The PDK used here is IHP SG13G2 with a modified .lib file: the timing, capacitance and power values were changed, while the .lef, .gds and wire RC files are unchanged. All results below are for the modified .lib, and differ from what the original PDK gives.

**config.mk**
```make
export PLATFORM = ihp-sg13g2
export DESIGN_NAME = if_inst_queue
export DESIGN_NICKNAME = d
export VERILOG_FILES = /design/src/rtl/if_inst_queue.sv
export SDC_FILE = /design/constraint.sdc
export NUM_CORES = 1
export LEC_CHECK = 0
export BUFFER_PORTS_ARGS = -buffer_cell sg13g2_buf_2
export CAP_MARGIN = 20
export CORE_ASPECT_RATIO = 1.1
export CORE_UTILIZATION = 50
export CTS_CLUSTER_SIZE = 4
export DETAILED_ROUTE_END_ITERATION = 16
export GPL_TIMING_DRIVEN = 0
export LIB_FILES = /design/modified/sg13g2_stdcell_typ_1p20V_25C.lib
export PLACE_DENSITY = 0.72
export SETUP_SLACK_MARGIN = 0.15
export SYNTH_ARGS = -nofsm -noshare
export SYNTH_HDL_FRONTEND = slang
export SYNTH_SLANG_ARGS = --single-unit
```
**constraint.sdc**
```tcl
create_clock -name clk -period 0.95 [get_ports clk]
set_input_delay 0.0475 -clock clk [delete_from_list [all_inputs] [get_ports clk]]
set_output_delay 0.0475 -clock clk [all_outputs]
set_load 0.05 [all_outputs]
```
**src/rtl/if_inst_queue.sv**
```systemverilog
`default_nettype none
// ============================================================================
// Module   : if_inst_queue
// Brief    : Fetch-to-decode instruction queue (PC + instruction), flushable.
// Revision : 1.0
// ============================================================================
module if_inst_queue #(
    parameter int DEPTH  = 4,
    parameter int PC_W   = 64,
    parameter int INST_W = 32
) (
    input  logic                       clk,
    input  logic                       rst,
    input  logic                       flush,
    input  logic                       in_valid,
    output logic                       in_ready,
    input  logic [PC_W-1:0]            in_pc,
    input  logic [INST_W-1:0]          in_inst,
    output logic                       out_valid,
    input  logic                       out_ready,
    output logic [PC_W-1:0]            out_pc,
    output logic [INST_W-1:0]          out_inst,
    output logic [$clog2(DEPTH):0]     count
);

    localparam int c_AW = $clog2(DEPTH);
    localparam int c_CW = c_AW + 1;
    localparam logic [c_CW-1:0] c_FULL = c_CW'(DEPTH);

    logic [PC_W-1:0]   r_mem_pc   [DEPTH];
    logic [INST_W-1:0] r_mem_inst [DEPTH];
    logic [c_AW-1:0]   r_wr_ptr;
    logic [c_AW-1:0]   r_rd_ptr;
    logic [c_CW-1:0]   r_count;
    logic              w_push;
    logic              w_pop;

    // rst gates in_ready directly: count alone is already 0 during reset and
    // would otherwise advertise space while the queue is held.
    assign in_ready  = !rst && (r_count < c_FULL) && !flush;
    assign out_valid = (r_count != '0) && !flush;
    assign w_push    = in_valid && in_ready;
    assign w_pop     = out_valid && out_ready;

    assign out_pc   = out_valid ? r_mem_pc[r_rd_ptr]   : '0;
    assign out_inst = out_valid ? r_mem_inst[r_rd_ptr] : '0;
    assign count    = r_count;

    always_ff @(posedge clk) begin
        if (w_push) begin
            r_mem_pc[r_wr_ptr]   <= in_pc;
            r_mem_inst[r_wr_ptr] <= in_inst;
        end
    end

    // Pointers wrap naturally because DEPTH is a power of two.
    always_ff @(posedge clk or posedge rst) begin
        if (rst) begin
            r_wr_ptr <= '0;
            r_rd_ptr <= '0;
            r_count  <= '0;
        end else if (flush) begin
            r_wr_ptr <= '0;
            r_rd_ptr <= '0;
            r_count  <= '0;
        end else begin
            if (w_push) begin
                r_wr_ptr <= r_wr_ptr + c_AW'(1);
            end
            if (w_pop) begin
                r_rd_ptr <= r_rd_ptr + c_AW'(1);
            end
            case ({w_push, w_pop})
                2'b10:   r_count <= r_count + c_CW'(1);
                2'b01:   r_count <= r_count - c_CW'(1);
                default: r_count <= r_count;
            endcase
        end
    end

endmodule
`default_nettype wire
```
**ihp-sg13g2_excerpts/config.mk**
```make
# From ihp-sg13g2/config.mk (excerpt)
# The design's config.mk overrides what is set with ?=.
export DONT_USE_CELLS += \
sg13g2_lgcp_1 \
sg13g2_sighold \
sg13g2_slgcp_1 \
sg13g2_dfrbp_2
export MIN_ROUTING_LAYER    ?= Metal2
export MAX_ROUTING_LAYER    ?= Metal5
```
**ihp-sg13g2_excerpts/tech.lef**
```lef
# From ihp-sg13g2/lef/sg13g2_tech.lef (excerpt)
LAYER Metal1
  TYPE ROUTING ;
  DIRECTION HORIZONTAL ;
  PITCH 0.42 ;
  WIDTH 0.16 ;
END Metal1
LAYER Metal2
  TYPE ROUTING ;
  DIRECTION VERTICAL ;
  PITCH 0.48 ;
  WIDTH 0.20 ;
END Metal2
LAYER Metal3
  TYPE ROUTING ;
  DIRECTION HORIZONTAL ;
  PITCH 0.42 ;
  WIDTH 0.20 ;
END Metal3
LAYER Metal4
  TYPE ROUTING ;
  DIRECTION VERTICAL ;
  PITCH 0.48 ;
  WIDTH 0.20 ;
END Metal4
LAYER Metal5
  TYPE ROUTING ;
  DIRECTION HORIZONTAL ;
  PITCH 0.42 ;
  WIDTH 0.20 ;
END Metal5
# From ihp-sg13g2/lef/sg13g2_stdcell.lef (excerpt)
SITE CoreSite
  CLASS CORE ;
  SIZE 0.48 BY 3.78 ;
END CoreSite
```
**ihp-sg13g2_excerpts/setRC.tcl**
```tcl
# From ihp-sg13g2/setRC.tcl (excerpt)
# kohm/um and pF/um, for estimates until the routed wires are extracted.
set_layer_rc -layer Metal2 -resistance 2.53519E-03 -capacitance 1.69121E-04
set_layer_rc -layer Metal3 -resistance 1.54329E-03 -capacitance 1.82832E-04
set_layer_rc -layer Metal4 -resistance 6.31424E-04 -capacitance 1.66454E-04
set_layer_rc -layer Metal5 -resistance 6.84051E-04 -capacitance 8.57431E-05
set_wire_rc -signal -resistance 2.07259E-03 -capacitance 1.73072E-04
set_wire_rc -clock -resistance 2.48603E-03 -capacitance 1.44812E-04
```
**ihp-sg13g2_excerpts/modified/cells.lib**
```liberty
/* modified .lib (not the original values) */
/* Excerpt of the modified library that the flow read. It holds, for a selection of cell families,
   the type with the most instances after synthesis of run 1. It also covers part of the worst setup
   path after layout of run 1. Some of that path's arcs have their delay table, with only the index
   points near the path's slews and loads. Where several tables fit an arc's edges, the slowest sets
   its delay; tables that set no delay on this path are left out. The other tables are samples, cut
   to their first index points. Everything else is left out. */
/* /design/modified/sg13g2_stdcell_typ_1p20V_25C.lib (modified) */
library (sg13g2_stdcell_typ_1p20V_25C) {
  delay_model : table_lookup;
  capacitive_load_unit (1,pf);
  leakage_power_unit : "1pW";
  time_unit : "1ns";
  voltage_unit : "1V";
  nom_voltage : 1.2;
  power_lut_template (POWER_7x7ds1) {
    variable_1 : input_transition_time;
    variable_2 : total_output_net_capacitance;
  }
  lu_table_template (TIMING_DELAY_7x7ds1) {
    variable_1 : input_net_transition;
    variable_2 : total_output_net_capacitance;
  }
  power_lut_template (passive_POWER_7x1ds1) {
    variable_1 : input_transition_time;
  }
  cell (sg13g2_a21oi_1) {
    area : 9.072;
    cell_leakage_power : 117.911;
    pin (Y) {
      direction : "output";
      function : "!((A1*A2)+B1)";
      max_capacitance : 0.3;
      timing () {
        related_pin : "A1";
        timing_sense : negative_unate;
        timing_type : combinational;
        cell_rise (TIMING_DELAY_7x7ds1) {
          index_1 ("0.0186, 0.0966, 0.174");
          index_2 ("0.001, 0.0234, 0.039");
          values ( \
            "0.0422192, 0.160833, 0.241862", \
            "0.065383, 0.190046, 0.271457", \
            "0.0780629, 0.214607, 0.297054" \
          );
        }
      }
    }
    pin (A1) {
      direction : "input";
      capacitance : 0.00367698;
    }
    pin (A2) {
      direction : "input";
      capacitance : 0.00372038;
    }
    pin (B1) {
      direction : "input";
      capacitance : 0.00351151;
    }
  }
  cell (sg13g2_and2_1) {
    area : 9.072;
    cell_leakage_power : 82.566;
    pin (X) {
      direction : "output";
      function : "(A*B)";
      max_capacitance : 0.3;
      internal_power () {
        related_pin : "B";
        rise_power (POWER_7x7ds1) {
          index_1 ("0.0186, 0.0966");
          index_2 ("0.001, 0.0234");
          values ( \
            "0.00993285, 0.0104444", \
            "0.00961947, 0.0100774" \
          );
        }
      }
    }
    pin (A) {
      direction : "input";
      capacitance : 0.00294937;
    }
    pin (B) {
      direction : "input";
      capacitance : 0.0029419;
    }
  }
  cell (sg13g2_and2_2) {
    area : 10.8864;
    pin (X) {
      direction : "output";
      function : "(A*B)";
      max_capacitance : 0.6;
      timing () {
        related_pin : "A";
        timing_sense : positive_unate;
        timing_type : combinational;
        cell_fall (TIMING_DELAY_7x7ds1) {
          index_1 ("0.0186, 0.0966");
          index_2 ("0.001, 0.0468");
          values ( \
            "0.0376489, 0.0722498", \
            "0.0582509, 0.0934216" \
          );
        }
      }
    }
    pin (A) {
      direction : "input";
      capacitance : 0.00294482;
    }
    pin (B) {
      direction : "input";
      capacitance : 0.00296174;
    }
  }
  cell (sg13g2_buf_16) {
    area : 45.36;
    pin (X) {
      direction : "output";
      function : "A";
      max_capacitance : 4.8;
      timing () {
        related_pin : "A";
        timing_sense : positive_unate;
        timing_type : combinational;
        cell_rise (TIMING_DELAY_7x7ds1) {
          index_1 ("0.0186, 0.0966, 0.174");
          index_2 ("0.001, 0.3744, 0.624");
          values ( \
            "0.0363802, 0.0844623, 0.113102", \
            "0.0608465, 0.109704, 0.138284", \
            "0.0767169, 0.126885, 0.155338" \
          );
        }
      }
    }
    pin (A) {
      direction : "input";
      capacitance : 0.0206304;
    }
  }
  cell (sg13g2_buf_2) {
    area : 9.072;
    cell_leakage_power : 148.867;
    pin (X) {
      direction : "output";
      function : "A";
      max_capacitance : 0.6;
    }
    pin (A) {
      direction : "input";
      capacitance : 0.0031693;
    }
  }
  cell (sg13g2_buf_8) {
    area : 23.5872;
    pin (X) {
      direction : "output";
      function : "A";
      max_capacitance : 2.4;
      timing () {
        related_pin : "A";
        timing_sense : positive_unate;
        timing_type : combinational;
        cell_rise (TIMING_DELAY_7x7ds1) {
          index_1 ("0.0186, 0.0966, 0.174");
          index_2 ("0.001, 0.1872");
          values ( \
            "0.0363158, 0.0836622", \
            "0.060891, 0.109002", \
            "0.0768794, 0.126266" \
          );
        }
        cell_fall (TIMING_DELAY_7x7ds1) {
          index_1 ("0.0186, 0.0966");
          index_2 ("0.001, 0.1872, 0.312");
          values ( \
            "0.0409765, 0.0835796, 0.106796", \
            "0.0651287, 0.108518, 0.131774" \
          );
        }
      }
    }
    pin (A) {
      direction : "input";
      capacitance : 0.0103646;
    }
  }
  cell (sg13g2_dfrbpq_1) {
    area : 48.9888;
    cell_leakage_power : 398.202;
    pin (Q) {
      direction : "output";
      function : "IQ";
      max_capacitance : 0.3;
    }
    pin (CLK) {
      direction : "input";
      capacitance : 0.00276968;
      internal_power () {
        rise_power (passive_POWER_7x1ds1) {
          index_1 ("0.0186, 0.0966, 0.174");
          values ( \
            "0.00784323, 0.00756895, 0.0075877" \
          );
        }
      }
    }
    pin (D) {
      direction : "input";
      capacitance : 0.00141962;
    }
    pin (RESET_B) {
      direction : "input";
      capacitance : 0.00508666;
    }
    ff (IQ,IQN) {
      clear : "RESET_B'";
      clocked_on : "CLK";
      next_state : "D";
    }
  }
  cell (sg13g2_dfrbpq_2) {
    area : 50.8032;
    pin (Q) {
      direction : "output";
      function : "IQ";
      max_capacitance : 0.6;
      timing () {
        related_pin : "CLK";
        timing_sense : non_unate;
        timing_type : rising_edge;
        cell_rise (TIMING_DELAY_7x7ds1) {
          index_1 ("0.0186, 0.0966");
          index_2 ("0.001, 0.0468");
          values ( \
            "0.103837, 0.148332", \
            "0.127117, 0.171607" \
          );
        }
      }
    }
    pin (CLK) {
      direction : "input";
      capacitance : 0.00277906;
    }
    pin (D) {
      direction : "input";
      capacitance : 0.00142328;
    }
    pin (RESET_B) {
      direction : "input";
      capacitance : 0.00513072;
    }
    ff (IQ,IQN) {
      clear : "RESET_B'";
      clocked_on : "CLK";
      next_state : "D";
    }
  }
  cell (sg13g2_inv_1) {
    area : 5.4432;
    cell_leakage_power : 69.9336;
    pin (Y) {
      direction : "output";
      function : "!(A)";
      max_capacitance : 0.3;
      timing () {
        related_pin : "A";
        timing_sense : negative_unate;
        timing_type : combinational;
        cell_rise (TIMING_DELAY_7x7ds1) {
          index_1 ("0.0186, 0.0966, 0.174");
          index_2 ("0.001, 0.0234, 0.039");
          values ( \
            "0.0185082, 0.0764072, 0.115323", \
            "0.0358501, 0.114641, 0.155108", \
            "0.0445134, 0.144927, 0.190113" \
          );
        }
      }
    }
    pin (A) {
      direction : "input";
      capacitance : 0.00298215;
    }
  }
  cell (sg13g2_mux2_1) {
    area : 18.144;
    cell_leakage_power : 238.949;
    pin (X) {
      direction : "output";
      function : "(!S*A0)+(S*A1)";
      max_capacitance : 0.3;
      internal_power () {
        related_pin : "S";
        rise_power (POWER_7x7ds1) {
          index_1 ("0.0186, 0.0966, 0.174");
          index_2 ("0.001, 0.0234");
          values ( \
            "0.00789679, 0.00822791", \
            "0.00781732, 0.00813166", \
            "0.00779018, 0.00804292" \
          );
        }
      }
    }
    pin (A0) {
      direction : "input";
      capacitance : 0.00322544;
    }
    pin (A1) {
      direction : "input";
      capacitance : 0.00334615;
    }
    pin (S) {
      direction : "input";
      capacitance : 0.00585836;
    }
  }
  cell (sg13g2_mux4_1) {
    area : 38.1024;
    pin (X) {
      direction : "output";
      function : "(A0*(!S0*!S1))+(A1*(S0*!S1))+(A2*(!S0*S1))+(A3*(S0*S1))";
      max_capacitance : 0.3;
      timing () {
        related_pin : "S0";
        timing_sense : negative_unate;
        timing_type : combinational;
        when : "(A2 * !A3 * S1)";
        cell_fall (TIMING_DELAY_7x7ds1) {
          index_1 ("0.0186, 0.0966, 0.174");
          index_2 ("0.001, 0.0234");
          values ( \
            "0.18899, 0.267506", \
            "0.227395, 0.305774", \
            "0.251894, 0.330188" \
          );
        }
      }
    }
    pin (A0) {
      direction : "input";
      capacitance : 0.00322758;
    }
    pin (A1) {
      direction : "input";
      capacitance : 0.0032013;
    }
    pin (A2) {
      direction : "input";
      capacitance : 0.00322602;
    }
    pin (A3) {
      direction : "input";
      capacitance : 0.00329766;
    }
    pin (S0) {
      direction : "input";
      capacitance : 0.00956858;
    }
    pin (S1) {
      direction : "input";
      capacitance : 0.00582094;
    }
  }
  cell (sg13g2_nand2b_1) {
    area : 9.072;
    cell_leakage_power : 127.332;
    pin (Y) {
      direction : "output";
      function : "!(!A_N*B)";
      max_capacitance : 0.3;
      timing () {
        related_pin : "A_N";
        timing_sense : positive_unate;
        timing_type : combinational;
        cell_rise (TIMING_DELAY_7x7ds1) {
          index_1 ("0.0186, 0.0966, 0.174");
          index_2 ("0.001, 0.0234, 0.039");
          values ( \
            "0.0421928, 0.095226, 0.130478", \
            "0.0692073, 0.122703, 0.158106", \
            "0.0862448, 0.14023, 0.175577" \
          );
        }
      }
    }
    pin (A_N) {
      direction : "input";
      capacitance : 0.00282515;
    }
    pin (B) {
      direction : "input";
      capacitance : 0.00381197;
    }
  }
  cell (sg13g2_nor2_1) {
    area : 7.2576;
    cell_leakage_power : 55.5587;
    pin (Y) {
      direction : "output";
      function : "!(A+B)";
      max_capacitance : 0.3;
      timing () {
        related_pin : "A";
        timing_sense : negative_unate;
        timing_type : combinational;
        cell_rise (TIMING_DELAY_7x7ds1) {
          index_1 ("0.0186, 0.0966");
          index_2 ("0.001, 0.0234, 0.039");
          values ( \
            "0.0339778, 0.140063, 0.212784", \
            "0.0531446, 0.165272, 0.238238" \
          );
        }
      }
    }
    pin (A) {
      direction : "input";
      capacitance : 0.00297987;
    }
    pin (B) {
      direction : "input";
      capacitance : 0.00286068;
    }
  }
  cell (sg13g2_o21ai_1) {
    area : 9.072;
    cell_leakage_power : 113.976;
    pin (Y) {
      direction : "output";
      function : "!((A1+A2)*B1)";
      max_capacitance : 0.3;
      timing () {
        related_pin : "A1";
        timing_sense : negative_unate;
        timing_type : combinational;
        cell_rise (TIMING_DELAY_7x7ds1) {
          index_1 ("0.0186, 0.0966, 0.174");
          index_2 ("0.001, 0.0234, 0.039");
          values ( \
            "0.0534732, 0.178902, 0.264787", \
            "0.0762786, 0.204826, 0.290938", \
            "0.0911072, 0.227012, 0.313439" \
          );
        }
      }
    }
    pin (A1) {
      direction : "input";
      capacitance : 0.00289953;
    }
    pin (A2) {
      direction : "input";
      capacitance : 0.00287292;
    }
    pin (B1) {
      direction : "input";
      capacitance : 0.00276028;
    }
  }
  cell (sg13g2_or3_1) {
    area : 12.7008;
    cell_leakage_power : 82.9076;
    pin (X) {
      direction : "output";
      function : "(A+B+C)";
      max_capacitance : 0.3;
      timing () {
        related_pin : "A";
        timing_sense : positive_unate;
        timing_type : combinational;
        cell_rise (TIMING_DELAY_7x7ds1) {
          index_1 ("0.0186, 0.0966, 0.174");
          index_2 ("0.001, 0.0234, 0.039");
          values ( \
            "0.0445439, 0.0912159, 0.121376", \
            "0.072755, 0.119699, 0.149831", \
            "0.0919349, 0.139633, 0.169739" \
          );
        }
      }
    }
    pin (A) {
      direction : "input";
      capacitance : 0.00313902;
    }
    pin (B) {
      direction : "input";
      capacitance : 0.00305843;
    }
    pin (C) {
      direction : "input";
      capacitance : 0.00290773;
    }
  }
  cell (sg13g2_tiehi) {
    area : 7.2576;
    cell_leakage_power : 40.6463;
    pin (L_HI) {
      direction : "output";
      function : "1";
    }
  }
  cell (sg13g2_xnor2_1) {
    area : 14.5152;
    cell_leakage_power : 149.971;
    pin (Y) {
      direction : "output";
      function : "!(A^B)";
      max_capacitance : 0.3;
      timing () {
        related_pin : "A";
        timing_sense : non_unate;
        timing_type : combinational;
        cell_rise (TIMING_DELAY_7x7ds1) {
          index_1 ("0.0186, 0.0966, 0.174");
          index_2 ("0.001, 0.0234");
          values ( \
            "0.0299179, 0.102528", \
            "0.0450658, 0.120221", \
            "0.054476, 0.135502" \
          );
        }
      }
    }
    pin (A) {
      direction : "input";
      capacitance : 0.00601532;
    }
    pin (B) {
      direction : "input";
      capacitance : 0.00544449;
    }
  }
}
```
# results with the modified .lib
# ---- Word-level counts from Yosys, hierarchy flattened
# Memories as Yosys holds them, arrays and structs flattened.
# Cells that the tools add are included.
dict set report word_totals {
  reg_bits 7
  ram_bits 384
  inputBits 101
  output_inout_bits 101
  wordCells 33
  memories 2
}
# name depth width rd rd_clocked_by_memory_dff write_ports line_no
set memory_table {}
lappend memory_table {r_mem_pc 4 64 1 0 1 30} ;# logic [PC_W-1:0] r_mem_pc [DEPTH];
lappend memory_table {r_mem_inst 4 32 1 0 1 31} ;# logic [INST_W-1:0] r_mem_inst [DEPTH];
dict set report op_classes {
  add_sub_neg 4
  magnitude_cmp 1
  n_eq_ne 2
  mux 10
  reduce_logical 11
}
# cell n
set ops {}
lappend ops {{64-bit 2-to-1 mux} 1}
lappend ops {{32-bit 2-to-1 mux} 1}
lappend ops {{2-bit 2-to-1 mux} 4}
lappend ops {{3-bit case mux with 2 select lines} 1}
lappend ops {{3-bit nonzero test} 2}
lappend ops {{1-bit logical AND} 5}
lappend ops {{2-bit by 1-bit adder with 2-bit output, second input constant} 2}
lappend ops {{2-bit nonzero test} 2}
lappend ops {{3-bit by 1-bit adder with 3-bit output, second input constant} 1}
lappend ops {{3-bit < comparator, second input constant} 1}
lappend ops {{3-bit 2-to-1 mux} 1}
lappend ops {{3-bit by 1-bit subtractor with 3-bit output, second input constant} 1}
lappend ops {{2-bit by 1-bit == test with 1-bit output, second input constant} 1}
lappend ops {{2-bit == test, second input constant} 1}
lappend ops {{1-bit zero test} 2}
lappend ops {{1-bit 2-to-1 mux} 2}

# ---- Logic depth before layout (Yosys ltp)
# Gate-level depths: netlist of run 1.
dict set report depth {
  ltp_word 7
  ltp_mapped 8
  depth_no_buf 4
}

# ---- Least setup slack after synthesis of run 1
# Ideal clock, no wire load.
dict set report synth_timing {
  path_kind {reg-to-reg}
  start {register r_count[2] (netlist: count[2])}
  end {memory r_mem_pc[3][10]}
  arrival_ns 0.760
  t_required_ns 0.875
  path_slack_ns 0.114
  stages_incl_launch_ff 7
  n_path_buf 3
  period_less_slack_ns 0.836
  path_cell_list {dfrbpq_1 buf_2 nand2b_1 nor4_1 buf_2 buf_2 mux2_1}
}
dict set report synth_via {
  elab_chain_len 6
}
# item line_no
set synth_rtl {}
lappend synth_rtl {{from (decl)} 34} ;# logic [c_CW-1:0] r_count;
lappend synth_rtl {{from (signal assigned)} 74} ;# 2'b10: r_count <= r_count + c_CW'(1);
lappend synth_rtl {{from (signal assigned)} 75} ;# 2'b01: r_count <= r_count - c_CW'(1);
lappend synth_rtl {{from (signal assigned)} 76} ;# default: r_count <= r_count;
lappend synth_rtl {{3-bit < comparator} 40} ;# assign in_ready = !rst && (r_count < c_FULL) && !flush;
lappend synth_rtl {{1-bit logical AND (2 in series)} 40}
lappend synth_rtl {{1-bit logical AND} 42} ;# assign w_push = in_valid && in_ready;
lappend synth_rtl {{1-bit 2-to-1 mux} 50} ;# if (w_push) begin
lappend synth_rtl {{1-bit 2-to-1 mux (implied by the code)} 51} ;# r_mem_pc[r_wr_ptr] <= in_pc;
lappend synth_rtl {{to (decl)} 30}
# Every way passes these cells.

# ---- Worst setup path after layout of run 1
dict set report layout_timing {
  start {register r_rd_ptr[0]}
  end {output port out_inst[15]}
}
dict set report layout_via {
  elab_chain_len 2
}
# item line_no
set layout_rtl {}
lappend layout_rtl {{from (decl)} 33} ;# logic [c_AW-1:0] r_rd_ptr;
lappend layout_rtl {{from (signal assigned)} 71} ;# r_rd_ptr <= r_rd_ptr + c_AW'(1);
lappend layout_rtl {{memory read 4 x 32 bit} --}
lappend layout_rtl {{32-bit 2-to-1 mux} 46} ;# assign out_inst = out_valid ? r_mem_inst[r_rd_ptr] : '0;
lappend layout_rtl {{to (decl)} 22} ;# output logic [INST_W-1:0] out_inst,
# Every way passes these cells.

# ---- The excerpt's cells in the synthesized netlist of run 1
# cell n total_area_um2
set synth_cell_usage {}
lappend synth_cell_usage {dfrbpq_1 391 19154.6}
lappend synth_cell_usage {mux2_1 386 7003.6}
lappend synth_cell_usage {mux4_1 96 3657.8}
lappend synth_cell_usage {and2_1 96 870.9}
lappend synth_cell_usage {buf_2 28 254.0}
lappend synth_cell_usage {buf_8 14 330.2}
lappend synth_cell_usage {nor2_1 7 50.8}
lappend synth_cell_usage {inv_1 5 27.2}
lappend synth_cell_usage {buf_16 4 181.4}
lappend synth_cell_usage {a21oi_1 3 27.2}
lappend synth_cell_usage {nand2b_1 2 18.1}
lappend synth_cell_usage {xnor2_1 1 14.5}
lappend synth_cell_usage {or3_1 1 12.7}
lappend synth_cell_usage {o21ai_1 1 9.1}
lappend synth_cell_usage {tiehi 1 7.3}
lappend synth_cell_usage {{other types (12)} 52 553.4}
lappend synth_cell_usage {total 1088 32172.9}

# ---- Worst setup path after layout of run 1, arc by arc
# Extracted parasitics: loads include the wires, and delays are computed at the effective capacitance, not at the whole load.
dict set report layout_launch {
  path_kind {reg-to-output}
  launch_clk_at_ns 0.2731
}
# cell pins edges wire_delay_in_ns input_slew_ns fanout load_pF arc_delay_ns
set layout_arcs {}
lappend layout_arcs {dfrbpq_2 {CLK -> Q} {rise -> rise} 0.0000 0.0130 1 0.0249 0.1252}
lappend layout_arcs {buf_16 {A -> X} {rise -> rise} 0.0004 0.0386 7 0.1006 0.0544}
lappend layout_arcs {buf_16 {A -> X} {rise -> rise} 0.0040 0.0257 2 0.0356 0.0428}
lappend layout_arcs {buf_16 {A -> X} {rise -> rise} 0.0013 0.0149 5 0.0505 0.0414}
lappend layout_arcs {buf_8 {A -> X} {rise -> rise} 0.0003 0.0167 3 0.0621 0.0506}
lappend layout_arcs {buf_16 {A -> X} {rise -> rise} 0.0011 0.0277 8 0.1196 0.0539}
lappend layout_arcs {mux4_1 {S0 -> X} {rise -> fall} 0.0018 0.0277 1 0.0150 0.2422}
lappend layout_arcs {and2_2 {A -> X} {fall -> fall} 0.0004 0.0731 1 0.0205 0.0667}
lappend layout_arcs {buf_8 {A -> X} {fall -> fall} 0.0005 0.0249 1 0.0534 0.0545}
dict set report layout_path_end {
  arrival_ns 1.0153
  t_required_ns 0.9025
  path_slack_ns -0.1128
}

# results with the modified .lib
==> results of run 1 <==
-- cells in the mapped netlist (all sizes together) --
cell type	instances	area share [%]
a21oi	3	0.085
a221oi	1	0.045
nor3	6	0.19
nor2	7	0.16
nor4	4	0.14
or3	1	0.039
tiehi	1	0.023
nand2b	3	0.10
and2	96	2.7
buf	80	3.5
mux4	96	11
nor2b	1	0.028
inv	5	0.085
a21o	2	0.079
and3	1	0.039
dfrbpq	391	60
nand2	1	0.023
nand3	1	0.028
o21ai	1	0.028
mux2	386	22
xnor2	1	0.045
-- state kept, by name (all words and copies together), names as in the netlist --
signal / cells
count: 3
r_mem_inst: 128
r_mem_pc: 256
r_rd_ptr: 2
r_wr_ptr: 2
-- where the power goes --
part / internal (mW) / total [mW] / switching (mW)
registers: 18.4 / 19.6 / 1.13
clock network: 17.3 / 25.1 / 7.81
logic: 3.16 / 5.19 / 2.03
-- placed cells by master, fill, tap and decap left out --
| cell | count |
|---|---|
| sg13g2_a21oi_2 | 1 |
| sg13g2_inv_1 | 6 |
| sg13g2_nor2_2 | 2 |
| sg13g2_o21ai_1 | 1 |
| sg13g2_nand2b_1 | 1 |
| sg13g2_dfrbpq_1 | 386 |
| sg13g2_mux4_1 | 96 |
| sg13g2_xnor2_1 | 1 |
| sg13g2_dlygate4sd3_1 | 98 |
| sg13g2_nor4_1 | 2 |
| sg13g2_nand3_1 | 1 |
| sg13g2_and2_2 | 60 |
| sg13g2_a21o_1 | 2 |
| sg13g2_buf_2 | 123 |
| sg13g2_buf_4 | 50 |
| sg13g2_tiehi | 384 |
| sg13g2_a21oi_1 | 2 |
| sg13g2_nor4_2 | 2 |
| sg13g2_buf_8 | 157 |
| sg13g2_and2_1 | 36 |
| sg13g2_buf_16 | 252 |
| sg13g2_nor2_1 | 5 |
| sg13g2_and3_1 | 1 |
| sg13g2_nand2_1 | 1 |
| sg13g2_mux2_1 | 386 |
| sg13g2_nand2b_2 | 2 |
| sg13g2_buf_1 | 42 |
| sg13g2_nor3_1 | 2 |
| sg13g2_a221oi_1 | 1 |
| sg13g2_nor2b_1 | 1 |
| sg13g2_or3_1 | 1 |
| sg13g2_dfrbpq_2 | 5 |
| sg13g2_nor3_2 | 4 |
-- routing by layer --
layer / vias to the layer above / wire, microns
Metal5: - / 0
Metal4: 0 / 1221
Metal3: 181 / 29340
Metal2: 5769 / 44700
Metal1: 6124 / -
-- cells by family after synthesis --
logic type | after synthesis | synth area share (%)
multiplexers | 482 | 33.14
AO/OA/AOI/OAI | 7 | 0.2369
flip-flops | 391 | 59.54
XOR/XNOR | 1 | 0.04512
other | 1 | 0.02256
AND/OR/NAND/NOR | 121 | 3.451
buffers and inverters | 85 | 3.570
-- path summary, 6_finish.rpt --
path / endpoint / startpoint / depth (start not counted) / slack [ns]
worst min register to register: r_mem_pc[1][62] / r_mem_pc[1][62] / 1 / 0.22
worst min-delay path: r_rd_ptr[0] / rst / 2 / 0.1
worst max register to register: r_mem_inst[2][4] / count[2] / 15 / -0.11
worst max-delay path: out_inst[15] / r_rd_ptr[0] / 8 / -0.11
min in group clk: r_wr_ptr[1] / flush / 4 / 0.10
max in group asynchronous: count[0] / rst / 2 / 0.84
-- cell type report --
class | count | area share, %
buffer | 80 | 4.919
clock buffer | 134 | 11.09
clock inverter | 1 | 0.01029
inverter | 5 | 0.05145
multi-input combinational | 611 | 22.75
sequential | 391 | 36.23
tie | 384 | 5.269
timing repair buffer | 508 | 19.69
-- repair_timing --
action,4_1_cts,5_1_grt
setup buffers,57,79
hold endpoints to repair,387,0
pin swaps,21,30
hold buffers,98,0
setup endpoints to repair,462,478
resized for setup,469,322
-- metrics by stage --
step                cell area (sq um)  setup TNS, ns
floorplan                       34950              0
global placement                36780         -2.999
detailed placement              37310        -109.48
CTS                             48960         -12.53
global route                    52900         -40.57
finish                          52900         -21.64
==> impl.org, run 1 <==
** Worst setup path
- Number of buffer and inverter instances along the worst setup path :: 6
- Walking the worst path, the cells encountered are buf_16, buf_16, buf_16, buf_8, buf_16, mux4_1, and2_2, buf_8.
- Kind of start point of the critical path :: register
- Worst endpoint required time :: 0.90 ns
- Broken down by cell family, the worst path's largest delay share belongs to buffers and inverters.
- Data arrival at the endpoint of the critical path :: 1.02 ns
- The cell that appears most often on the critical path is sg13g2_buf_16.
- In this run the worst path has a maximum fanout of 8.
- The worst setup path is captured at a primary output.
- The largest single stage delay on the critical path is 0.24 ns.
- By startpoint and endpoint, the worst setup path is classified as reg -> out.
- On the critical path, the stage with the largest delay is an instance of sg13g2_mux4_1.

** Synth
- Number of register bits inferred by synthesis :: 391
- The number of different library cells used by synthesis comes to 27.
- Post-Syn Area :: 32170 sq um
- Synth Area per Inst :: 29.57 sq um
- Sequential elements use 59.54% of the synthesized area.
- For this run, the number of Yosys warnings is 1.
- Instance count of the mapped netlist :: 1088

** Final layout
- Of the cells placed in the final design, the portion with a size suffix greater than 1 is 31.13%.
- From synthesis to final layout, the design area changed by 64.41%.
- Net count reported at finish :: 2197
- Count of fill cells added during filler insertion :: 1744
- Core occupancy in the finished layout :: 82.80%
- The multi-input combinational cells in the finished layout cover a total of 12030 sq um.
- 0 antenna diodes ended up in the layout.
- Summing all flip-flop and latch instances after layout gives 19160 sq um.
- The count of cells in the finished layout, fillers not included, comes to 2114.

** CTS
- Clock-pin slew on the worst setup and hold paths :: 0.01 ns
- CTS Buf Count :: 115
- Worst-skew pair later-pin latency :: 0.28 ns
- The H-tree was split into 4 levels.
- Clock tree synthesis selected as its root buffer the cell sg13g2_buf_8.
- Clk sink count :: 391
- The longest clock path from root to sink contains 3 buffers.
- TritonCTS built the clock tree.

** Floorplan
- The die covers 83350 sq um.
- Die height :: 301.0 microns
- Tapcell count :: 0
- Placeable Area :: 63890 sq um
- Floorplan row count :: 70
- 202 I/O pins were placed.
- The die is 276.9 microns wide.
- Initial cell density of the core :: 50.36%

** Global routing
- The via count of the first global-routing pass came to 12914.
- GR peak layer :: Metal2
- Global routing consumed, on the Metal3 layer, 15.78% of the routing resources.
- Initial antenna violation count :: 0
- Entering global routing, the biggest net connects 17 pins.
- Metal4 routing resource usage after global routing :: 0.04695%
- Wire length of the first global-routing pass :: 100900 microns
- GRT Metal2 Usage :: 27.96%
- Summed over all layers, the global routing overflow is 0.
- Global routing used 10.62% of the available tracks.

** Timing
- Max-fanout violation count :: 1
- The total count of max-transition violations in the final report was 0.
- Crit path time final :: 1.063 ns
- Across all setup checks in the final design, the least slack found is -0.1128 ns.
- At the pin with the least slew margin, the transition time is 0.2112 ns.
- Highest Clock Rate :: 0.9409 GHz
- In this run the tightest slew margin relative to its limit is 91.58%.
- Setup violators final :: 396
- After layout, the worst path uses 111.9% of the clock period.
- Setup repair after global routing could not meet its margin everywhere.
- Hold is met by 0.09553 ns.
- Clock skew on the completed layout was measured at 0.009447 ns.
- The final-report hold violation count was 0.

** Status
- Outcome :: complete, but fails checks
- The final reports fail on max-fanout violations, negative setup slack.

** Run
- Max-Cap Viols :: 0

** Power and ir drop
- Pwr per Cell Area :: 942.3 nW/um^2
- For this design the static power due to leakage is 1128 nW.
- Design Power :: 49.84 mW
- IR analysis of the VDD net gives a maximum drop of 16.66 mV.

** Placed design
- Once placement completed, the tool counted placed cells totaling 1745.
- Quantity of I/O buffers inserted on ports :: 201
- At the placement stage, the worst setup path has a slack of -0.5396 ns.
- The HPWL after detailed placement is 44480 microns.
- Placer Congestion :: 0.5121

** Detailed routing
- The first TritonRoute pass finished after 4 iterations.
- The final layout contains routed wiring with a total length of 75260 microns.
- For this block, the initial DRC count from the detailed router was 666.
- DR vias/cell :: 5.711
- Across all layers, the routed design uses 12074 vias.
- Post-route ant nets :: 0
- For this run, design rule violations remaining after detail routing come to 0.
- Dividing the detail-routed wire length by the instance count gives 35.60 microns.

** Worst hold path
- The tightest min-delay check is of the in -> async type.
Power figures use the tool's default switching activity.
==> run 2: changes to the inputs <==
--- a/config.mk
+++ b/config.mk
@@ -11,7 +11,6 @@
 export CORE_UTILIZATION = 50
 export CTS_CLUSTER_SIZE = 4
 export DETAILED_ROUTE_END_ITERATION = 16
-export GPL_TIMING_DRIVEN = 0
 export LIB_FILES = /design/modified/sg13g2_stdcell_typ_1p20V_25C.lib
 export PLACE_DENSITY = 0.72
 export SETUP_SLACK_MARGIN = 0.15
# results with the modified .lib
==> run 2 against run 1 <==
  * The run still ends with max-fanout violations, negative setup slack unresolved
  * Clock power about the same
  * Clock skew increased by 0.017 ns
  * Critical endpoint is now out_pc[59]
  * Register-to-register slack improved by 0.06 ns
  * Sequential power about the same
  * Hold slack lost 0.0011 ns
  * First-iteration DRC count down 10%
  * Non-clock buffer count decreased by 24
  * Global-route usage shrank 0.64 points
  * Count of clock-buffer cells in the layout stayed put
  * Utilization decreased by 2.3 points
==> impl.org, run 2 (synthesis results as in run 1) <==
** Status
- The flow ran to the end, but the final reports show violations.
- Failing checks :: max-fanout violations, negative setup slack

** Worst hold path
- Min-delay worst type :: in -> async

** Floorplan
- The horizontal die dimension is 276.9 microns (unchanged).
- The starting utilization of the core area came to 50.36% (unchanged).
- Tapcell count :: 0 (unchanged)
- The placeable core region is 63890 sq um (unchanged).
- The placement row count was 70 (unchanged).
- The number of I/O pins was 202 (unchanged).
- Die height :: 301.0 microns (unchanged)
- The area enclosed by the die boundary came to 83350 sq um (unchanged).

** CTS
- Largest buffer count on any clock path :: 3 (unchanged)
- TritonCTS built the clock tree.
- The count of clock tree sinks came to 391 (unchanged).
- CTS Buf Count :: 115 (unchanged)
- Worst-skew pair later-pin latency :: 0.29 ns (about the same)
- The deepest level of the CTS H-tree is 4 (unchanged).
- In this run the clock root is driven by a sg13g2_buf_8.
- The CTS clock-pin slew for the worst setup and hold paths came to 0.01 ns (about the same).

** Power and ir drop
- The post-route total power came to 49.79 mW (-0.10%).
- The power per cell area came to 968.5 nW/um^2 (+2.8%).
- The static leakage was 1165 nW (+3.3%).
- Worst VDD drop :: 16.81 mV (+0.89%)

** Global routing
- The via count of the first global-routing pass is 12773 (-1.1%).
- Wire length of the first global-routing pass :: 96390 microns (-4.5%)
- GRT overflow :: 0 (unchanged)
- The pin count of the biggest net entering global routing was 17 (unchanged).
- Initial antenna violation count :: 0 (unchanged)
- The global router's overall resource usage was 9.981% (-0.64 points).

** Worst setup path
- Path type of the worst setup path :: reg -> out
- The worst setup path is captured at a primary output.
- The biggest fanout along the worst timing path was 8 (unchanged).
- The worst setup path is launched from a register.
- The worst endpoint required time was 0.90 ns (about the same).
- The worst endpoint data arrival time is 0.96 ns (-0.06 ns).

** Detailed routing
- The average detailed-routed wire length per instance came to 34.49 microns (-3.1%).
- Post-route ant nets :: 0 (unchanged)
- The detailed-route DRC error count is 0 (unchanged).
- The post-route Metal2 wirelength is 42230 microns (-5.5%).
- Wire length reported by the detailed router :: 72090 microns (-4.2%)
- The Metal4 wire length came to 1694 microns (+39%).
- Metal3 WL post-DR :: 28160 microns (-4.0%)
- Detailed-routing iteration count for the pre-antenna-repair pass :: 5 (+1)
- The first-iteration detailed-routing DRC count came to 598 (-10%).
- The via density per instance was 5.733 (+0.39%).
- Vias :: 11983 (-0.75%)

** Placed design
- The number of buffers added on ports came to 201 (unchanged).
- Placed insts :: 1739 (-0.34%)
- Placer Congestion :: 0.5138 (+0.33%)
- Total half-perimeter wirelength after legalization and detailed placement :: 41870 microns (-5.9%)

** Run
- Max-Cap Viols :: 0 (unchanged)

** Timing
- Max-fanout violation count :: 1 (unchanged)
- The highest attainable clock frequency was 0.9922 GHz (+5.5%).
- The clock period minus final worst setup slack is 1.008 ns (-0.05497 ns).
- Final number of max-transition violations :: 0 (unchanged)
- Final worst-path setup slack :: -0.05785 ns (+0.05497 ns)
- The worst max-slew margin expressed relative to the limit came to 91.51% (about the same).
- Least-Margin Pin Slew :: 0.2128 ns (+0.001588 ns)
- The final-layout worst hold slack is 0.09447 ns (-0.001057 ns).
- Unrepaired setup endpoints after global routing :: yes
- The final-report hold violation count came to 0 (unchanged).
- Share of the clock period used by the worst path :: 106.1% (-5.8 points)
- Setup violators final :: 57 (-86%)
- Post-Route Skew :: 0.02658 ns (+0.01713 ns)

** Final layout
- The total area of multi-input combinational cells was 12030 sq um (about the same).
- Synthesis-to-layout area growth :: 59.80%
- In the layout the commonest cells are 386 x sg13g2_mux2_1, 386 x sg13g2_dfrbpq_1, 384 x sg13g2_tiehi.
- Flip-flop count of the largest register after layout :: 256 (unchanged)
- Count of fill cells added during filler insertion :: 1776 (+1.8%)
- The number of nets in the layout was 2173 (-1.1%).
- Final standard cell count with taps included and fillers excluded :: 2090 (-1.1%)
- The post-layout utilization of the core came to 80.47% (-2.3 points).
- Fraction of layout instances using a drive strength above 1 :: 29.28% (-1.8 points)
- The sequential cell area came to 19160 sq um (unchanged).
- The register with the most flip-flops in the final layout is r_mem_pc.
- The number of diodes came to 0 (unchanged).
## run 2: cell types whose count changed in the layout (fill, tap and decap cells not counted), moves of 7 or more
cell           delta
sg13g2_buf_1     +21
sg13g2_buf_16    -26
sg13g2_buf_2      +7
sg13g2_buf_4     -11
sg13g2_buf_8     -16
## run 2: path summary, 6_finish.rpt
kind | startpoint | end | slack, ns | depth (start not counted)
worst max register to register | count[0] | r_rd_ptr[1] | -0.05 | 18
max in group asynchronous | rst | r_rd_ptr[0] | 0.84 | 2
worst min-delay path | rst | r_rd_ptr[1] | 0.09 | 2
worst min register to register | r_mem_pc[1][13] | r_mem_pc[1][13] | 0.23 | 1
worst max-delay path | r_rd_ptr[0] | out_pc[59] | -0.06 | 7
min in group clk | flush | count[0] | 0.15 | 5
## run 2: through the flow
step | TNS [ns] | setup WS, ns | cell area, sq um
4_1_cts | -2.948 | -0.06371 | 48530
3_3_place_gp | 0 | 0.04369 | 37440
2_1_floorplan | 0 | 0.1464 | 34950
3_5_place_dp | 0 | 0.04593 | 37440
5_1_grt | -7.946 | -0.1362 | 51410
6_report | -1.185 | -0.05785 | 51410
## run 2: worst max-delay path: stages (launching register included)
cell             delay, ns
sg13g2_dfrbpq_2       0.15
sg13g2_buf_16         0.06
sg13g2_buf_8          0.05
sg13g2_buf_16         0.04
sg13g2_buf_16         0.05
sg13g2_mux4_1         0.23
sg13g2_and2_2         0.06
sg13g2_buf_8          0.05
## run 2: final cells by class
class / instances / area share [%]
flip-flops and latches: 391 / 37.28
multi-input cells: 611 / 23.40
repair buffers: 564 / 22.43
clock buffers: 134 / 11.41
tie cells: 384 / 5.421
inverters: 5 / 0.05294
clock inverters: 1 / 0.01059
## run 2: metal layers
metal	GRT usage, %	share of wire (%)	up-vias
Metal5	0	0	-
Metal4	0.1408	2.3	0
Metal3	14.96	39	202
Metal2	26.01	59	5721
Metal1	-	-	6060
## run 2: timing repair
item                                    in CTS  in global routing
pin swaps                                   42                 48
resized for setup                          369                223
hold endpoints to repair                   388                  0
hold buffers                                99                  0
setup buffers                               51                 66
endpoints found under the setup margin     253                359
## run 2: where the power goes
| part | total [mW] | internal, mW | switching [mW] |
|---|---|---|---|
| sequential | 19.6 | 18.4 | 1.17 |
| clock | 25.1 | 17.3 | 7.78 |
| combinational | 5.15 | 3.07 | 2.07 |
| total | 49.8 | 38.8 | 11.0 |
==> run 3: changes to the inputs <==
--- a/config.mk
+++ b/config.mk
@@ -5,6 +5,7 @@
 export SDC_FILE = /design/constraint.sdc
 export NUM_CORES = 1
 export LEC_CHECK = 0
+export ABC_AREA = 1
 export BUFFER_PORTS_ARGS = -buffer_cell sg13g2_buf_2
 export CAP_MARGIN = 20
 export CORE_ASPECT_RATIO = 1.1
@@ -12,7 +13,7 @@
 export CTS_CLUSTER_SIZE = 4
 export DETAILED_ROUTE_END_ITERATION = 16
 export LIB_FILES = /design/modified/sg13g2_stdcell_typ_1p20V_25C.lib
-export PLACE_DENSITY = 0.72
+export PLACE_DENSITY = 0.71
 export SETUP_SLACK_MARGIN = 0.15
 export SYNTH_ARGS = -nofsm -noshare
 export SYNTH_HDL_FRONTEND = slang
==> constraint.sdc (replaced) <==
create_clock -name clk -period 1.2 [get_ports clk]
set_input_delay 0.06 -clock clk [delete_from_list [all_inputs] [get_ports clk]]
set_output_delay 0.06 -clock clk [all_outputs]
set_load 0.05 [all_outputs]
# results with the modified .lib
==> run 3 against run 2 <==
  * The flow finishes with violations (max-fanout violations)
  * Clock skew shrank 0.015 ns
  * Wire length is 2.4% higher
  * Non-clock buffer count is 52 higher
  * Flip-flop and latch count did not move
  * Cell area is 2.4% lower
==> impl.org, run 3 <==
** Final layout
- Final standard cell count with taps included and fillers excluded :: 3106 (+49%)
- Core occupancy in the finished layout :: 73.46% (-7.0 points)
- Counting flops per register, the top entry is r_mem_pc.
- Post-route cell area :: 50190 sq um (-2.4%)
- Relative to the synthesized area, the layout overhead comes to 44.17%.
- Most frequent cells in the layout :: 582 x sg13g2_o21ai_1, 393 x sg13g2_nand2_1, 386 x sg13g2_dfrbpq_1
- Most common cell after layout, fill and taps aside :: sg13g2_o21ai_1
- Fraction of layout instances using a drive strength above 1 :: 20.54% (-8.7 points)
- The flip-flop count of the largest register after layout came to 256 (unchanged).
- Total inserted antenna cells :: 0 (unchanged)
- The number of nets in the layout was 3194 (+47%).

** Global routing
- Initial antenna violation count :: 0 (unchanged)
- Gr usage total :: 10.34% (+0.36 points)
- GRT overflow :: 0 (unchanged)
- Wire length of the first global-routing pass :: 111900 microns (+16%)
- Number of global-route vias before repair :: 16831 (+32%)
- The pin count of the biggest net entering global routing is 17 (unchanged).

** Power and ir drop
- The largest voltage drop on the vdd net was 78.78 mV (+370%).
- Static power due to leakage :: 1259 nW (+8.1%)
- The post-route total power was 49.47 mW (-0.64%).
- The power per cell area was 985.7 nW/um^2 (+1.8%).

** Synth
- Number of register bits inferred by synthesis :: 391 (unchanged)
- For this run, the leading register cell type out of synthesis is sg13g2_dfrbpq_1.
- By area the synthesized netlist is led by sg13g2_dfrbpq_1 55%, sg13g2_o21ai_1 15%, sg13g2_nand2_1 8.2%, sg13g2_buf_8 5.5%, sg13g2_a21oi_1 5.1%.
- Post-synthesis sequential area ratio :: 55.02% (-4.5 points)
- Ys Warns :: 1 (unchanged)
- The post-synthesis cell type count is 25 (-7.4%).
- The synthesized design spends more area on one cell type than any other, namely sg13g2_dfrbpq_1.
- The post-synthesis cell count came to 2145 (+97%).
- Post-Syn Area :: 34810 sq um (+8.2%)
- In the post-synthesis netlist, the cell with the most instances is sg13g2_o21ai_1.
- Sorting the synthesized cells by how often they occur yields 582 x sg13g2_o21ai_1, 393 x sg13g2_nand2_1, 391 x sg13g2_dfrbpq_1, 198 x sg13g2_inv_1, 196 x sg13g2_a21oi_1.
- Synth Area per Inst :: 16.23 sq um (-45%)
- Yosys top cell area share :: 55.02% (-4.5 points)

** Timing
- Unrepaired setup endpoints after global routing :: yes
- Max-fanout violation count :: 1 (unchanged)
- Setup violators final :: 0 (-100%)
- The transition at the pin with the smallest max-transition slack is 0.1895 ns (-0.02330 ns).
- Share of the clock period used by the worst path :: 86.62%
- Highest Clock Rate :: 0.9620 GHz
- The final worst clock skew came to 0.01192 ns (-0.01466 ns).
- Crit path time final :: 1.039 ns
- The worst max-slew margin expressed relative to the limit was 92.44% (+0.93 points).
- Hold slack :: 0.1516 ns (+0.05715 ns)
- The worst-case setup margin in the final layout was 0.1605 ns (+0.2184 ns).
- Setup TNS :: 0 ns (+1.185 ns)
- Final number of max-transition violations :: 0 (unchanged)
- Final Hold Fails :: 0 (unchanged)

** Worst setup path
- The startpoint identified for the worst register-to-register timing path is count[2].
- The worst setup path is of the reg -> out kind.
- Data arrival at the endpoint of the critical path :: 0.98 ns (+0.02 ns)
- Stages on the worst setup path :: 8 (+1)
- The worst endpoint required time is 1.14 ns (+0.24 ns).
- Worst Setup End Kind :: primary output
- Kind of start point of the critical path :: register
- The number of buffers and inverters on the critical path is 5 (unchanged).
- Worst-path maximum fanout :: 8 (unchanged)
- The slowest stage of the critical path belongs to the cell sg13g2_dfrbpq_2.
- The number of cells on the worst reg-to-reg path came to 11 (-7).
- The signal on the critical path passes through buf_8, buf_16, buf_8, buf_4, and2_1, o21ai_1, a21oi_2, buf_8.
- The worst register-to-register path ends at r_mem_inst[0][12].
- The critical path's largest stage delay was 0.13 ns (-0.10 ns).
- The most critical setup path has its startpoint at r_rd_ptr[0].
- Most repeated library cell on the critical path :: sg13g2_buf_8
- The register-to-register setup slack was 0.17 ns (+0.22 ns).
- Gate family responsible for the most delay along the worst path :: buffers and inverters

** Placed design
- The post-placement cell area was 39010 sq um (+4.2%).
- Quantity of I/O buffers inserted on ports :: 201 (unchanged)
- Placement Setup Slack :: 0.1513 ns (+0.1054 ns)
- Placer Congestion :: 0.5209 (+1.4%)
- Placed insts :: 2836 (+63%)
- Total half-perimeter wirelength after legalization and detailed placement :: 49730 microns (+19%)

** Detailed routing
- The total wirelength of the detailed-routed design was 73800 microns (+2.4%).
- The average detailed-routed wire length per instance was 23.76 microns (-31%).
- The via density per instance came to 5.501 (-4.1%).
- Post-route ant nets :: 0 (unchanged)
- Wire length on Metal4 :: 2689 microns (+59%)
- The post-route Metal2 wirelength is 42480 microns (+0.59%).
- The Metal3 wirelength from detailed routing came to 28630 microns (+1.7%).
- Vias :: 17086 (+43%)
- The detailed-route DRC error count came to 0 (unchanged).
- Highest signal layer in the routed design :: Metal5
- First-iteration detailed-routing DRC count :: 1127 (+88%)
- The length of the first detailed-routing pass in iterations is 5 (unchanged).

** CTS
- Worst-skew pair later-pin latency :: 0.28 ns (about the same)
- Clock-pin slew on the worst setup and hold paths :: 0.01 ns (about the same)
- Root buffer cell :: sg13g2_buf_8
- CTS tree :: done
- The count of clock tree sinks came to 391 (unchanged).
- The deepest level of the CTS H-tree is 4 (unchanged).
- CTS Buf Count :: 115 (unchanged)
- The number of buffers on the longest clock path is 3 (unchanged).

** Status
- The flow ran to the end, but the final reports show violations.
- The final reports fail on max-fanout violations.

** Floorplan
- The overall die height was 311.7 microns (+3.6%).
- Total Die Area :: 89340 sq um (+7.2%)
- The horizontal die dimension was 286.6 microns (+3.5%).
- The starting utilization of the core area came to 50.95% (+0.59 points).
- Floorplan row count :: 72 (+2.9%)
- The placeable core region came to 68320 sq um (+6.9%).
- The number of I/O pins is 202 (unchanged).
- The number of well taps came to 0 (unchanged).

** Worst hold path
- Min-delay worst type :: in -> reg
- The startpoint identified for the worst hold timing path is flush.
- For hold timing, the worst endpoint is r_wr_ptr[1].
- Along the worst hold path, the cell count comes to 3.

** Run
- Max-Cap Viols :: 0 (unchanged)
-- run 3: cell count changes in the layout (fill, tap and decap cells not counted), moves of 68 or more --
cell / before / now
sg13g2_a21oi_2: 0 / 126
sg13g2_mux2_1: 386 / 0
sg13g2_buf_1: 63 / 165
sg13g2_nor2b_1: 1 / 80
sg13g2_nand2_1: 1 / 393
sg13g2_o21ai_1: 1 / 582
sg13g2_inv_1: 6 / 199
sg13g2_buf_16: 226 / 151
sg13g2_mux4_1: 96 / 0
sg13g2_a21oi_1: 3 / 71
-- run 3: cell families (layout without fill, tap and decap cells) --
| group | Yosys count | in the layout | synth area share (%) |
|---|---|---|---|
| AOI/OAI and AO/OA | 779 | 779 | 20.32 |
| and+or+nand+nor | 602 | 602 | 13.71 |
| DFF | 391 | 391 | 55.02 |
| buffers and inverters | 370 | 948 | 10.85 |
| xor gates and xnor gates | 2 | 2 | 0.08339 |
| other | 1 | 384 | 0.02085 |
-- run 3: where the power goes --
group	internal, mW	total, mW	switching [mW]
Clock	13.6	19.7	6.04
Sequential	15.8	17.1	1.24
Combinational	5.43	12.7	7.31
Total	34.9	49.5	14.6
-- run 3: worst max-delay path by stage --
| stage | slack [ns] | endpoint |
|---|---|---|
| floorplan | 0.22 | out_inst[0] |
| global placement | 0.16 | out_pc[58] |
| detailed placement | 0.15 | out_pc[2] |
| CTS | 0.11 | out_pc[26] |
| global route | 0.07 | out_pc[10] |
| finish | 0.16 | out_inst[21] |
-- run 3: metal layers --
metal	vias to the layer above	GRT usage [%]
Metal5	-	0
Metal4	2	0.3971
Metal3	460	14.93
Metal2	7764	27.17
Metal1	8860	-
-- run 3: repair_timing --
action / CTS / global route
hold endpoints to repair: 393 / 0
setup endpoints to repair: 117 / 213
pin swaps: 68 / 91
gates cloned: 0 / 0
setup buffers: 21 / 19
gates resized for setup: 367 / 182
hold buffers: 100 / 0
-- run 3: layout make-up --
class	count	area, sq um
repair buffers	616	8651
flip-flops and latches	391	19160
inverters	202	1136
tie cells	384	2787
fillers	2722	18130
clock inverters	1	5.443
multi-input cells	1383	12620
clock buffers	129	5830
-- run 3: worst min-delay path, stage by stage --
cell and delay, ns:
sg13g2_dlygate4sd3_1 0.22, sg13g2_buf_2 0.08, sg13g2_a21oi_1 0.04
